File: src/rtl/instr_fetch_unit_pkg.sv
// Shared types and widths for the instruction fetch stage.
package instr_fetch_unit_pkg;

  localparam int unsigned XLEN  = 32;
  localparam int unsigned TAG_W = XLEN - 2;

  typedef struct packed {
    logic [XLEN-1:0] pc;
    logic [XLEN-1:0] instr;
  } fetch_entry_t;

  localparam int unsigned ENTRY_W = $bits(fetch_entry_t);

endpackage

File: src/rtl/instr_fetch_unit_fetch_fifo.sv
// Small synchronous FIFO with synchronous clear; head word is presented
// combinationally from storage so a new entry is visible the cycle after its push.
module fetch_fifo #(
  parameter int unsigned DEPTH = 2,
  parameter int unsigned WIDTH = 32,
  parameter int unsigned CNT_W = 2
) (
  input  logic             clk,
  input  logic             rst_n,
  input  logic             clear,
  input  logic             push,
  input  logic [WIDTH-1:0] wdata,
  input  logic             pop,
  output logic [WIDTH-1:0] rdata,
  output logic             valid,
  output logic [CNT_W-1:0] count
);

  localparam int unsigned PTR_W = (DEPTH > 1) ? $clog2(DEPTH) : 1;
  localparam logic [PTR_W-1:0] LAST_PTR = PTR_W'(DEPTH - 1);
  localparam logic [CNT_W-1:0] FULL_CNT = CNT_W'(DEPTH);

  logic [WIDTH-1:0] mem [DEPTH];
  logic [PTR_W-1:0] wr_ptr;
  logic [PTR_W-1:0] rd_ptr;
  logic             do_push;
  logic             do_pop;

  function automatic logic [PTR_W-1:0] ptr_inc(input logic [PTR_W-1:0] p);
    return (p == LAST_PTR) ? '0 : p + PTR_W'(1);
  endfunction

  // A push into a full FIFO is allowed only when the head leaves in the same cycle.
  assign do_pop  = pop && (count != '0);
  assign do_push = push && ((count != FULL_CNT) || do_pop);
  assign valid   = (count != '0);
  assign rdata   = mem[rd_ptr];

  always_ff @(posedge clk or negedge rst_n) begin
    if (!rst_n) begin
      for (int unsigned i = 0; i < DEPTH; i++) begin
        mem[i] <= '0;
      end
      wr_ptr <= '0;
      rd_ptr <= '0;
      count  <= '0;
    end else if (clear) begin
      wr_ptr <= '0;
      rd_ptr <= '0;
      count  <= '0;
    end else begin
      if (do_push) begin
        mem[wr_ptr] <= wdata;
        wr_ptr      <= ptr_inc(wr_ptr);
      end
      if (do_pop) begin
        rd_ptr <= ptr_inc(rd_ptr);
      end
      count <= count + CNT_W'(do_push) - CNT_W'(do_pop);
    end
  end

endmodule

File: src/rtl/instr_fetch_unit.sv
// Fetch stage: issues in-order word reads for pc_in under a credit limit,
// tags responses with their PC and buffers them for decode; flush drops in-flight data.
module instr_fetch_unit
  import instr_fetch_unit_pkg::*;
#(
  parameter int unsigned DEPTH = 2,
  parameter int unsigned CNT_W = 2
) (
  input  logic            clk,
  input  logic            rst_n,
  input  logic [XLEN-1:0] pc_in,
  output logic            pc_advance,
  input  logic            flush,
  output logic            imem_req_valid,
  input  logic            imem_req_ready,
  output logic [XLEN-1:0] imem_addr,
  input  logic            imem_rsp_valid,
  input  logic [XLEN-1:0] imem_rsp_data,
  output logic            inst_valid,
  input  logic            inst_ready,
  output logic [XLEN-1:0] inst_data,
  output logic [XLEN-1:0] inst_pc
);

  localparam int unsigned SUM_W = CNT_W + 1;

  logic [CNT_W-1:0]   outstanding;
  logic [CNT_W-1:0]   drop_cnt;
  logic [CNT_W-1:0]   tag_count;
  logic [CNT_W-1:0]   buf_count;
  logic               tag_valid;
  logic [TAG_W-1:0]   tag_head;
  logic [ENTRY_W-1:0] buf_rdata;
  fetch_entry_t       head;
  fetch_entry_t       rsp_entry;
  logic [SUM_W-1:0]   credit_used;
  logic               accept;
  logic               pop;
  logic               rsp_fire;
  logic               rsp_keep;
  logic               unused_pc_lsb;

  // A slot freed by decode this cycle can be re-issued immediately (zero-bubble).
  assign pop            = inst_valid && inst_ready;
  assign credit_used    = SUM_W'(outstanding) + SUM_W'(buf_count) - SUM_W'(pop);
  assign imem_req_valid = rst_n && !flush && (credit_used < SUM_W'(DEPTH));
  assign accept         = imem_req_valid && imem_req_ready;
  assign pc_advance     = accept;
  assign imem_addr      = {pc_in[XLEN-1:2], 2'b00};
  assign unused_pc_lsb  = ^pc_in[1:0];

  // Responses with nothing outstanding are ignored; stale ones are burned off drop_cnt.
  assign rsp_fire  = imem_rsp_valid && (outstanding != '0);
  assign rsp_keep  = rsp_fire && (drop_cnt == '0) && !flush;
  assign rsp_entry = '{pc: {tag_head, 2'b00}, instr: imem_rsp_data};

  fetch_fifo #(
    .DEPTH (DEPTH),
    .WIDTH (TAG_W),
    .CNT_W (CNT_W)
  ) u_tag_q (
    .clk   (clk),
    .rst_n (rst_n),
    .clear (flush),
    .push  (accept),
    .wdata (pc_in[XLEN-1:2]),
    .pop   (rsp_keep),
    .rdata (tag_head),
    .valid (tag_valid),
    .count (tag_count)
  );

  fetch_fifo #(
    .DEPTH (DEPTH),
    .WIDTH (ENTRY_W),
    .CNT_W (CNT_W)
  ) u_inst_buf (
    .clk   (clk),
    .rst_n (rst_n),
    .clear (flush),
    .push  (rsp_keep),
    .wdata (rsp_entry),
    .pop   (pop),
    .rdata (buf_rdata),
    .valid (inst_valid),
    .count (buf_count)
  );

  assign head      = fetch_entry_t'(buf_rdata);
  assign inst_data = head.instr;
  assign inst_pc   = head.pc;

  always_ff @(posedge clk or negedge rst_n) begin
    if (!rst_n) begin
      outstanding <= '0;
      drop_cnt    <= '0;
    end else begin
      outstanding <= outstanding + CNT_W'(accept) - CNT_W'(rsp_fire);
      if (flush) begin
        drop_cnt <= outstanding - CNT_W'(rsp_fire);
      end else if (rsp_fire && (drop_cnt != '0)) begin
        drop_cnt <= drop_cnt - CNT_W'(1);
      end
    end
  end

  a_rsp_has_credit: assert property (@(posedge clk) disable iff (!rst_n)
    imem_rsp_valid |-> (outstanding != '0));

  a_keep_has_tag: assert property (@(posedge clk) disable iff (!rst_n)
    rsp_keep |-> tag_valid);

  a_tag_tracks_outstanding: assert property (@(posedge clk) disable iff (!rst_n)
    (SUM_W'(tag_count) + SUM_W'(drop_cnt)) == SUM_W'(outstanding));

  a_buf_bounded: assert property (@(posedge clk) disable iff (!rst_n)
    buf_count <= CNT_W'(DEPTH));

endmodule
File: config.mk
export PLATFORM = ihp-sg13g2
export DESIGN_NAME = instr_fetch_unit
export DESIGN_NICKNAME = d
export VERILOG_FILES = /design/src/rtl/instr_fetch_unit_pkg.sv /design/src/rtl/instr_fetch_unit_fetch_fifo.sv /design/src/rtl/instr_fetch_unit.sv
export SDC_FILE = /design/constraint.sdc
export NUM_CORES = 1
export LEC_CHECK = 0
export ABC_AREA = 0
export ABC_CLOCK_PERIOD_IN_PS = 1900
export BUFFER_PORTS_ARGS = -buffer_cell sg13g2_buf_2
export CAP_MARGIN = 40
export CORE_MARGIN = 30
export CORE_UTILIZATION = 30
export DETAILED_ROUTE_END_ITERATION = 7
export PLACE_DENSITY = 0.53
export SLEW_MARGIN = 20
export SYNTH_ARGS = -nofsm -noshare
export SYNTH_HDL_FRONTEND = slang
export SYNTH_SLANG_ARGS = --single-unit
File: constraint.sdc
create_clock -name clk -period 1.9 [get_ports clk]
set_input_delay 0.475 -clock clk [delete_from_list [all_inputs] [get_ports clk]]
set_output_delay 0.475 -clock clk [all_outputs]
set_load 0.005 [all_outputs]
==> metrics, run 1 <==
Synth top cells by count=276 x mux2_1, 196 x dfrbpq_1, 47 x buf_1, 14 x buf_8, 12 x nor2_1; Lkg Pwr=2281 nW; cells after synthesis=623; placed cell area=17650 µm²; chip width=292.4 µm; Worst Hold Launch=imem_rsp_valid; first-pass GRT wire length=46680 µm; Critical path origin=u_inst_buf.rd_ptr; TritonCTS sink count=196; clock slew at reported path FFs=0.03 ns; crit path cell chain=buf_2 -> buf_1 -> mux2_1 -> buf_2; Avg Inst Size Synth=26.00 µm²; H-tree depth=5; Setup crit end kind=output port; diode count=0; peak supply drop=9.515 mV; Fillers=3282; Iteration-0 DRC Markers=133; post-cts resize count=0; Setup CP Type=reg2out; Setup Skew=0.01333 ns; Max stage delay on crit path=0.23 ns; num rows=61; final hold vios=0; Crit-path slowest cell=buf_1; I/O Buffers=162; register area share after synthesis=59.27%; Congestion Overflow GR=0; max-fanout violation count=1; share of layout cells above drive strength 1=28.62%; Detailed Routing Iterations Pass 1=4; Cell Count, Final, Fillers Out=856; count of pins over their slew limit=0; starting density of the core=30.31%; failing checks=max-fanout violations; average routed wire per standard cell=37.31 µm; vias in the first global route=6008; clock root buffer=buf_8; GPL Wtd Cong=0.5334; slew margin rel.=88.18%; Clock Latency Late Sink=0.38 ns; Die Ht=292.4 µm; hold buffer count at cts=0; Pwr per Cell Area=695.5 nW/µm²; Detailed Route WL=31940 µm; WP data required=1.42 ns; Placed Instances=803; crit path time final=1.741 ns; final number of setup-violating endpoints=0; Multi-input gate area=5712 µm²; Primary FF master, synth=dfrbpq_1; fin crit share=91.63%; initial antenna violation count=0; layout net count=924; Sequential Area=9602 µm²; Synthesis Warnings=1; CTS Buffer Depth=3; Tot GR Track Use=4.924%; Num CTS Buffers=49; post-CTS setup buffer count=0; core area=53460 µm²; post-DP HPWL=24770 µm; Yosys cell types=34; count leader, synth=mux2_1; RR Startpoint=drop_cnt[0]; Yosys top cell by area=dfrbpq_1; Most Frequent Cell on Critical Path=buf_2; setup TNS=0 ns; min-delay worst type=in2reg; post-DR vias/cell=6.013; I/O pin count=169; CTS tree=built; number of synthesized register bits=196; outcome=finished with violations; worst-margin pin slew=0.2965 ns; Yosys top cell area share=59.27%; largest net degree at the start of global routing=17; DRC violations left=0; cell area after layout=19170 µm²; Synth area leaders=dfrbpq_1 59%, mux2_1 31%, buf_1 2.1%; Core Util, Final=35.87%; MaxCap Viol Count=0; maximum fanout along the worst path=7; Max Clk Rate=574.4 MHz; Die ar.=85490 µm²; area grow syn2layout=18.36%; tap cells=0; RSZ-0062 raised after global routing=false; DRT antenna net count=0; Min Hold Slack=0.2876 ns; routed via count=5147; CP Launch Type=flop; synthesized cell area=16200 µm²; Crit path arrival time=1.27 ns
registers in the layout, indices dropped and copies added (netlist names):
signal,count
u_tag_q.count,2
drop_cnt,2
u_inst_buf.rd_ptr,1
u_inst_buf.wr_ptr,1
u_inst_buf.mem,124
u_tag_q.rd_ptr,1
u_tag_q.wr_ptr,1
outstanding,2
u_tag_q.mem,60
u_inst_buf.count,2
per-layer routing:
layer,wire [µm],GRT usage [%],up-vias
Metal1,-,-,2795
Metal2,15580,10.64,2340
Metal3,16300,9.154,12
Metal4,55,0,0
Metal5,0,0,-
cells by family after synthesis:
logic type,synth area share [%]
other cells,0.04480
flops,59.27
buf+inv,5.432
compound gates,1.288
xor+xnor,0.3584
simple gates,2.699
mux,30.91
placed cells by master, fill, tap and decap left out, drive strengths merged, types with 2 or more instances in the layout:
| cell type | synthesis | routed |
|---|---|---|
| mux2 | 276 | 276 |
| inv | 7 | 11 |
| dfrbpq | 196 | 196 |
| and3 | 2 | 2 |
| nor3 | 3 | 3 |
| tielo | 1 | 4 |
| and2 | 2 | 2 |
| nor2b | 4 | 4 |
| or2 | 2 | 2 |
| nand2 | 5 | 5 |
| nand3 | 5 | 5 |
| xor2 | 2 | 2 |
| buf | 73 | 299 |
| nor2 | 12 | 12 |
| nand4 | 3 | 3 |
| a21oi | 6 | 6 |
| nand2b | 4 | 4 |
| o21ai | 9 | 9 |
| xnor2 | 2 | 2 |
| a221oi | 3 | 3 |
metrics by stage:
step / worst slack, ns / total power, mW
finish: 0.1590 / 13.34
global route: 0.01317 / 13.92
CTS: 0.07217 / 13.52
detailed placement: 0.03634 / 9.698
global placement: 0.03651 / 9.679
floorplan: 0.3609 / 8.673
critical path, delay by kind of cell, from the launching register on:
kind	cells	cell delay, ns
buffers and inverters	3	0.46
DFF	1	0.22
muxes	1	0.22
power by group:
part,internal [mW],total [mW],switching (mW)
clock network,2.51,3.77,1.27
logic,1.33,2.07,0.738
registers,7.14,7.50,0.362
final timing paths:
path	endpoint	cells past startpoint	slack (ns)
setup / recovery	inst_pc[7]	4	0.16
hold / removal	drop_cnt[0]	2	0.29
setup reg to reg	u_inst_buf.mem[66]	7	0.38
hold reg to reg	u_tag_q.mem[44]	1	0.31
max in group asynchronous	u_inst_buf.mem[55]	6	0.54
min in group asynchronous	u_inst_buf.mem[104]	2	0.51
final cells by class:
class | count | share of cell area (%)
clock inverters | 4 | 0.1136
multi-input cells | 346 | 29.79
clock buffers | 49 | 7.844
tie cells | 4 | 0.1514
inverters | 7 | 0.2366
flip-flops and latches | 196 | 50.08
repair buffers | 250 | 11.79
Power figures use the tool's default switching activity.
==> inputs of run 2 (changes only) <==
--- a/config.mk
+++ b/config.mk
@@ -8,7 +8,7 @@
 export ABC_AREA = 0
 export ABC_CLOCK_PERIOD_IN_PS = 1900
 export BUFFER_PORTS_ARGS = -buffer_cell sg13g2_buf_2
-export CAP_MARGIN = 40
+export CAP_MARGIN = 15
 export CORE_MARGIN = 30
 export CORE_UTILIZATION = 30
 export DETAILED_ROUTE_END_ITERATION = 7
==> constraint.sdc (replaced) <==
create_clock -name clk -period 1.9 [get_ports clk]
set_input_delay 0.475 -clock clk [delete_from_list [all_inputs] [get_ports clk]]
set_output_delay 0.475 -clock clk [all_outputs]
set_load 0.01 [all_outputs]
==> run 2 against run 1 <==
The flow still finishes with violations (max-fanout violations). Critical path type unchanged. Highest routed layer unchanged. Sequential cell count stayed put. Cell count is 0.23% higher. Largest power group unchanged. Design area is 0.35% higher. Hold slack worse by 0.011 ns. Die area stayed put. Critical endpoint is now inst_data[18]. Core utilization is 0.13 points higher. Critical path depth stayed put. Clock skew is 0.0068 ns lower. Register-to-register slack better by 0.04 ns.
==> metrics, run 2 (synthesized netlist as in run 1, its figures left out) <==
max-fanout violation count=1 (unchanged); area grow syn2layout=18.77%; Setup crit end kind=output port; Setup CP Type=reg2out; Sequential Area=9604 µm² (about the same); starting density of the core=30.31% (unchanged); RR Startpoint=drop_cnt[0]; CP Launch Type=flop; clock slew at reported path FFs=0.03 ns (about the same); Biggest register=u_inst_buf.mem; average routed wire per standard cell=36.98 µm (-0.89%); GPL Wtd Cong=0.5354 (+0.37%); worst hold path endpoint=drop_cnt[0]; Iteration-0 DRC Markers=106 (-20%); most frequent cells in the layout=276 x mux2_1, 195 x dfrbpq_1, 183 x buf_2; RSZ-0062 raised after global routing=false; Worst Hold Launch=imem_rsp_valid; Die Ht=292.4 µm (unchanged); Congestion Overflow GR=0 (unchanged); largest net degree at the start of global routing=17 (unchanged); Placed Instances=805 (+0.25%); chip width=292.4 µm (unchanged); Max stage delay on crit path=0.24 ns (about the same); R2R cell count=7 (unchanged); clock root buffer=buf_8; Fillers=3266 (-0.49%); CTS Buffer Depth=3 (unchanged); post-CTS setup buffer count=0 (unchanged); largest registers=u_inst_buf.mem (124), u_tag_q.mem (60); CTS tree=built; first-pass GRT wire length=46620 µm (-0.12%); TritonCTS sink count=196 (unchanged); hold buffer count at cts=0 (unchanged); Crit path arrival time=1.23 ns (-0.04 ns); WP data required=1.42 ns (about the same); peak supply drop=11.47 mV (+21%); Tot GR Track Use=4.895% (-0.029 points); post-DP HPWL=24760 µm (about the same); Pwr per Cell Area=699.2 nW/µm² (+0.53%); initial antenna violation count=0 (unchanged); cell area after layout=19240 µm² (+0.35%); Setup Skew=0.006571 ns (-0.006755 ns); Multi-input gate area=5712 µm² (unchanged); slew margin rel.=87.76% (-0.42 points); setup TNS=0 ns (unchanged); FF-to-FF setup slack=0.42 ns (+0.04 ns); Detailed Routing Iterations Pass 1=4 (unchanged); fin crit share=89.60% (-2.0 points); min-delay worst type=in2reg; DRT antenna net count=0 (unchanged); share of layout cells above drive strength 1=29.49% (+0.87 points); r2r endpoint=u_inst_buf.mem[77]; num rows=61 (unchanged); post-cts resize count=1 (+1); diode count=0 (unchanged); crit path time final=1.702 ns (-0.03867 ns); tap cells=0 (unchanged); DRC violations left=0 (unchanged); Num CTS Buffers=49 (unchanged); Die ar.=85490 µm² (unchanged); final hold vios=0 (unchanged); Detailed Route WL=31730 µm (-0.66%); max reg flops=124 (unchanged); post-DR vias/cell=5.994 (-0.31%); placed cell area=17710 µm² (+0.36%); layout net count=926 (+0.22%); core area=53460 µm² (unchanged); H-tree depth=5 (unchanged); final number of setup-violating endpoints=0 (unchanged); MaxCap Viol Count=0 (unchanged); crit path cell chain=buf_8 -> buf_1 -> mux2_1 -> buf_2; outcome=finished with violations; vias in the first global route=6126 (+2.0%); I/O pin count=169 (unchanged); routed via count=5143 (-0.078%); failing checks=max-fanout violations; Crit-path slowest cell=dfrbpq_2; Max Clk Rate=587.4 MHz (+2.3%); worst hold path stage count=2 (unchanged); Min Hold Slack=0.2767 ns (-0.01090 ns); Cell Count, Final, Fillers Out=858 (+0.23%); Lkg Pwr=2283 nW (about the same); worst-margin pin slew=0.3070 ns (+0.01054 ns); I/O Buffers=162 (unchanged); commonest non-fill, non-tap cell in the layout=mux2_1; maximum fanout along the worst path=7 (unchanged); Clock Latency Late Sink=0.37 ns (about the same); count of pins over their slew limit=0 (unchanged)
==> run 2: cell types whose count changed in the layout (fill, tap and decap cells not counted) <==
cell      previous run  this run
buf_1               60        55
buf_2              178       183
buf_4                8         7
buf_8               37        40
dfrbpq_1           196       195
dfrbpq_2             0         1
==> run 2: layer usage <==
layer / share of wire, % / GRT usage [%] / vias up / routed length [µm]
Metal4: 0.40 / 0 / 0 / 127
Metal3: 51 / 9.186 / 14 / 16330
Metal5: 0 / 0 / - / 0
Metal1: - / - / 2805 / -
Metal2: 48 / 10.47 / 2324 / 15270
==> run 2: stage by stage <==
step / setup slack [ns] / utilization [%] / power, mW
5_1_grt: 0.05953 / 35.99 / 14.04
2_1_floorplan: 0.3609 / - / 8.801
4_1_cts: 0.01971 / 35.99 / 13.64
3_5_place_dp: 0.07958 / 33.13 / 9.822
3_3_place_gp: 0.07871 / 33.13 / 9.806
6_report: 0.1977 / 35.99 / 13.45
==> run 2: worst max-delay path: cells and delay by family (launching register included) <==
family   cells  cell delay (ns)
buf+inv      3             0.40
flops        1             0.24
mux          1             0.21
==> run 2: where the power goes <==
part	total (mW)	switching (mW)	internal [mW]
Clock	3.78	1.27	2.51
Combinational	2.18	0.849	1.33
Sequential	7.49	0.359	7.14
==> run 2: area by class of cell <==
| class | instances | area share [%] |
|---|---|---|
| sequential | 196 | 49.91 |
| multi-input combinational | 346 | 29.68 |
| timing repair buffer | 252 | 12.09 |
| clock buffer | 49 | 7.817 |
| inverter | 7 | 0.2357 |
| tie | 4 | 0.1509 |
| clock inverter | 4 | 0.1132 |
==> run 2: worst max path at each step <==
stage,from,end,slack (ns),cells after the start
floorplan,flush,u_tag_q.mem[30],0.36,7
global placement,imem_rsp_valid,u_inst_buf.mem[77],0.08,8
detailed placement,rst_n,u_tag_q.mem[17],0.08,10
CTS,u_inst_buf.rd_ptr,inst_pc[22],0.02,4
global route,u_inst_buf.rd_ptr,inst_data[13],0.06,4
finish,u_inst_buf.rd_ptr,inst_data[18],0.20,4
==> inputs of run 3 (changes only) <==
--- a/config.mk
+++ b/config.mk
@@ -13,6 +13,7 @@
 export CORE_UTILIZATION = 30
 export DETAILED_ROUTE_END_ITERATION = 7
 export PLACE_DENSITY = 0.53
+export RECOVER_POWER = 100
 export SLEW_MARGIN = 20
 export SYNTH_ARGS = -nofsm -noshare
 export SYNTH_HDL_FRONTEND = slang
==> constraint.sdc (replaced) <==
create_clock -name clk -period 1.9 [get_ports clk]
set_input_delay 0.475 -clock clk [delete_from_list [all_inputs] [get_ports clk]]
set_output_delay 0.475 -clock clk [all_outputs]
set_load 0.05 [all_outputs]
==> run 3 against run 2 <==
The run still ends with max-fanout violations unresolved. Sequential power about the same. Hold slack improved by 0.0034 ns. Core utilization down 0.26 points. Power rose by 7.3%. Sequential cell count unchanged. Via count increased by 0.25%. Combinational power grew 46%. Non-clock buffer count increased by 2. Critical path type is now reg2reg. Critical endpoint is now u_inst_buf.mem[68]. Largest cell class unchanged. Highest routed layer unchanged.
==> metrics, run 3 (synthesized netlist as in run 1, its figures left out) <==
Comb pwr share=22.0% (+5.8 points); worst-margin pin slew=0.5648 ns (+0.2577 ns); Congestion Overflow GR=0 (unchanged); Sequential Power Share=51.9% (-3.8 points); MaxCap Viol Count=0 (unchanged); RSZ-0062 raised after global routing=false; clock slew at reported path FFs=0.03 ns (about the same); setup TNS=0 ns (unchanged); outcome=finished with violations; Crit-path slowest cell=or4_1; Pwr per Cell Area=755.8 nW/µm² (+8.1%); P_int=10.98 mW (about the same); peak supply drop=6.195 mV (-46%); sw frac=23.93% (+5.5 points); Lkg Pwr=2283 nW (about the same); Setup CP Type=reg2reg; area grow syn2layout=17.91%; Psw=3.456 mW (+40%); Worst Setup Slack, final=0.1235 ns (-0.07413 ns); buffers plus inverters on the worst setup path=3 (unchanged); layout net count=928 (+0.22%); Clock Latency Late Sink=0.39 ns (+0.02 ns); H-tree depth=5 (unchanged); Metal4 WL=224 µm (+76%); maximum fanout along the worst path=8 (+1); Pwr Total=14.44 mW (+7.3%); Max stage delay on crit path=0.24 ns (about the same); Crit path arrival time=2.04 ns (+0.81 ns); GPL Wtd Cong=0.5299 (-1.0%); top layer in use=Metal4; CP Launch Type=flop; diode count=0 (unchanged); crit path cell chain=nand2b_1 -> or4_1 -> a21oi_1 -> nor2b_1 -> buf_8 -> buf_1 -> buf_4 -> mux2_1; I/O Buffers=162 (unchanged); most frequent cells in the layout=276 x mux2_1, 196 x dfrbpq_1, 129 x buf_2; Cell Count, Final, Fillers Out=860 (+0.23%); Max Clk Rate=562.9 MHz (-4.2%); Detailed Route WL=31730 µm (about the same); min-delay worst type=in2reg; wire length on Metal2=14870 µm (-2.6%); commonest non-fill, non-tap cell in the layout=mux2_1; CTS tree=built; Tot GR Track Use=4.878% (-0.017 points); WL Metal3=16630 µm (+1.8%); final hold vios=0 (unchanged); crit path time final=1.776 ns (+0.07413 ns); family with the most delay on the worst path=simple AND/OR/NAND/NOR gates; DRC violations left=0 (unchanged); post-DP HPWL=24840 µm (+0.32%); chip width=292.4 µm (unchanged); WP data required=2.16 ns (+0.74 ns); CTS Buffer Depth=3 (unchanged); vias in the first global route=5989 (-2.2%); slew margin rel.=77.48% (-10 points); count of pins over their slew limit=0 (unchanged); Iteration-0 DRC Markers=152 (+43%); Setup Skew=0.02328 ns (+0.01671 ns); Num CTS Buffers=49 (unchanged); DRT antenna net count=0 (unchanged); TritonCTS sink count=196 (unchanged); Post-Place Setup Slack=0.01230 ns (-0.06729 ns); Die ar.=85490 µm² (unchanged); routed via count=5156 (+0.25%); initial antenna violation count=0 (unchanged); max reg flops=124 (unchanged); tap cells=0 (unchanged); Detailed Routing Iterations Pass 1=4 (unchanged); clock root buffer=buf_8; num rows=61 (unchanged); largest net degree at the start of global routing=17 (unchanged); max-fanout violation count=1 (unchanged); clock network power share=26.1% (-2.0 points); fin crit share=93.50% (+3.9 points); average routed wire per standard cell=36.89 µm (-0.25%); I/O pin count=169 (unchanged); final number of setup-violating endpoints=0 (unchanged); Setup crit end kind=flop; core area=53460 µm² (unchanged); failing checks=max-fanout violations; largest registers=u_inst_buf.mem (124), u_tag_q.mem (60); share of layout cells above drive strength 1=22.44% (-7.0 points); Biggest register=u_inst_buf.mem; post-DR vias/cell=5.995 (about the same); hold buffer count at cts=0 (unchanged); first-pass GRT wire length=46150 µm (-1.0%); Die Ht=292.4 µm (unchanged); Placed Instances=804 (-0.12%); starting density of the core=30.31% (unchanged)
-- run 3: metal layers --
| metal | vias to the layer above | global-route usage, % |
|---|---|---|
| Metal1 | 2803 | - |
| Metal2 | 2335 | 10.25 |
| Metal3 | 18 | 9.305 |
| Metal4 | 0 | 0 |
| Metal5 | - | 0 |
-- run 3: path summary, 6_finish.rpt --
check	slack, ns	cells past startpoint	start	end
setup / recovery	0.12	8	drop_cnt[0]	u_inst_buf.mem[68]
hold / removal	0.28	2	imem_rsp_valid	drop_cnt[0]
setup reg to reg	0.12	8	drop_cnt[0]	u_inst_buf.mem[68]
hold reg to reg	0.31	1	u_tag_q.mem[56]	u_tag_q.mem[56]
max in group asynchronous	0.48	6	rst_n	u_inst_buf.mem[10]
min in group asynchronous	0.61	3	rst_n	u_tag_q.mem[59]
-- run 3: power by group through the flow --
stage                     combinational (mW)  clock (mW)  sequential [mW]
after detailed placement                3.28           0             7.56
after global routing                    3.41        4.03             7.59
after CTS                               3.30        3.85             7.51
after global placement                  3.28           0             7.55
after floorplan                         2.38           0             7.43
final                                   3.18        3.77             7.49
-- run 3: final cells by class --
| type | instances | area, µm² |
|---|---|---|
| fillers | 3301 | 34360 |
| flip-flops and latches | 196 | 9602 |
| multi-input cells | 346 | 5683 |
| repair buffers | 254 | 2217 |
| clock buffers | 49 | 1504 |
| inverters | 7 | 45.36 |
| tie cells | 4 | 29.03 |
| clock inverters | 4 | 21.77 |
-- run 3: through the flow --
step / utilization [%] / hold slack, ns / cell area, µm²
3_3_place_gp: 33.18 / 0.3078 / 17740
5_1_grt: 35.73 / 0.2010 / 19100
3_5_place_dp: 33.18 / 0.3095 / 17740
6_report: 35.73 / 0.2801 / 19100
4_1_cts: 36.04 / 0.2520 / 19270
2_1_floorplan: - / 0.2986 / 16220
-- run 3: repair_timing --
action / in CTS / in global routing
resized for setup: 0 / 13
setup endpoints to repair: 0 / 46
setup buffers: 0 / 3
-- run 3: worst reg2reg max path, stage by stage (launching register included) --
cell      delay, ns
dfrbpq_1       0.20
nand2b_1       0.14
or4_1          0.24
a21oi_1        0.16
nor2b_1        0.22
buf_8          0.13
buf_1          0.24
buf_4          0.19
mux2_1         0.16
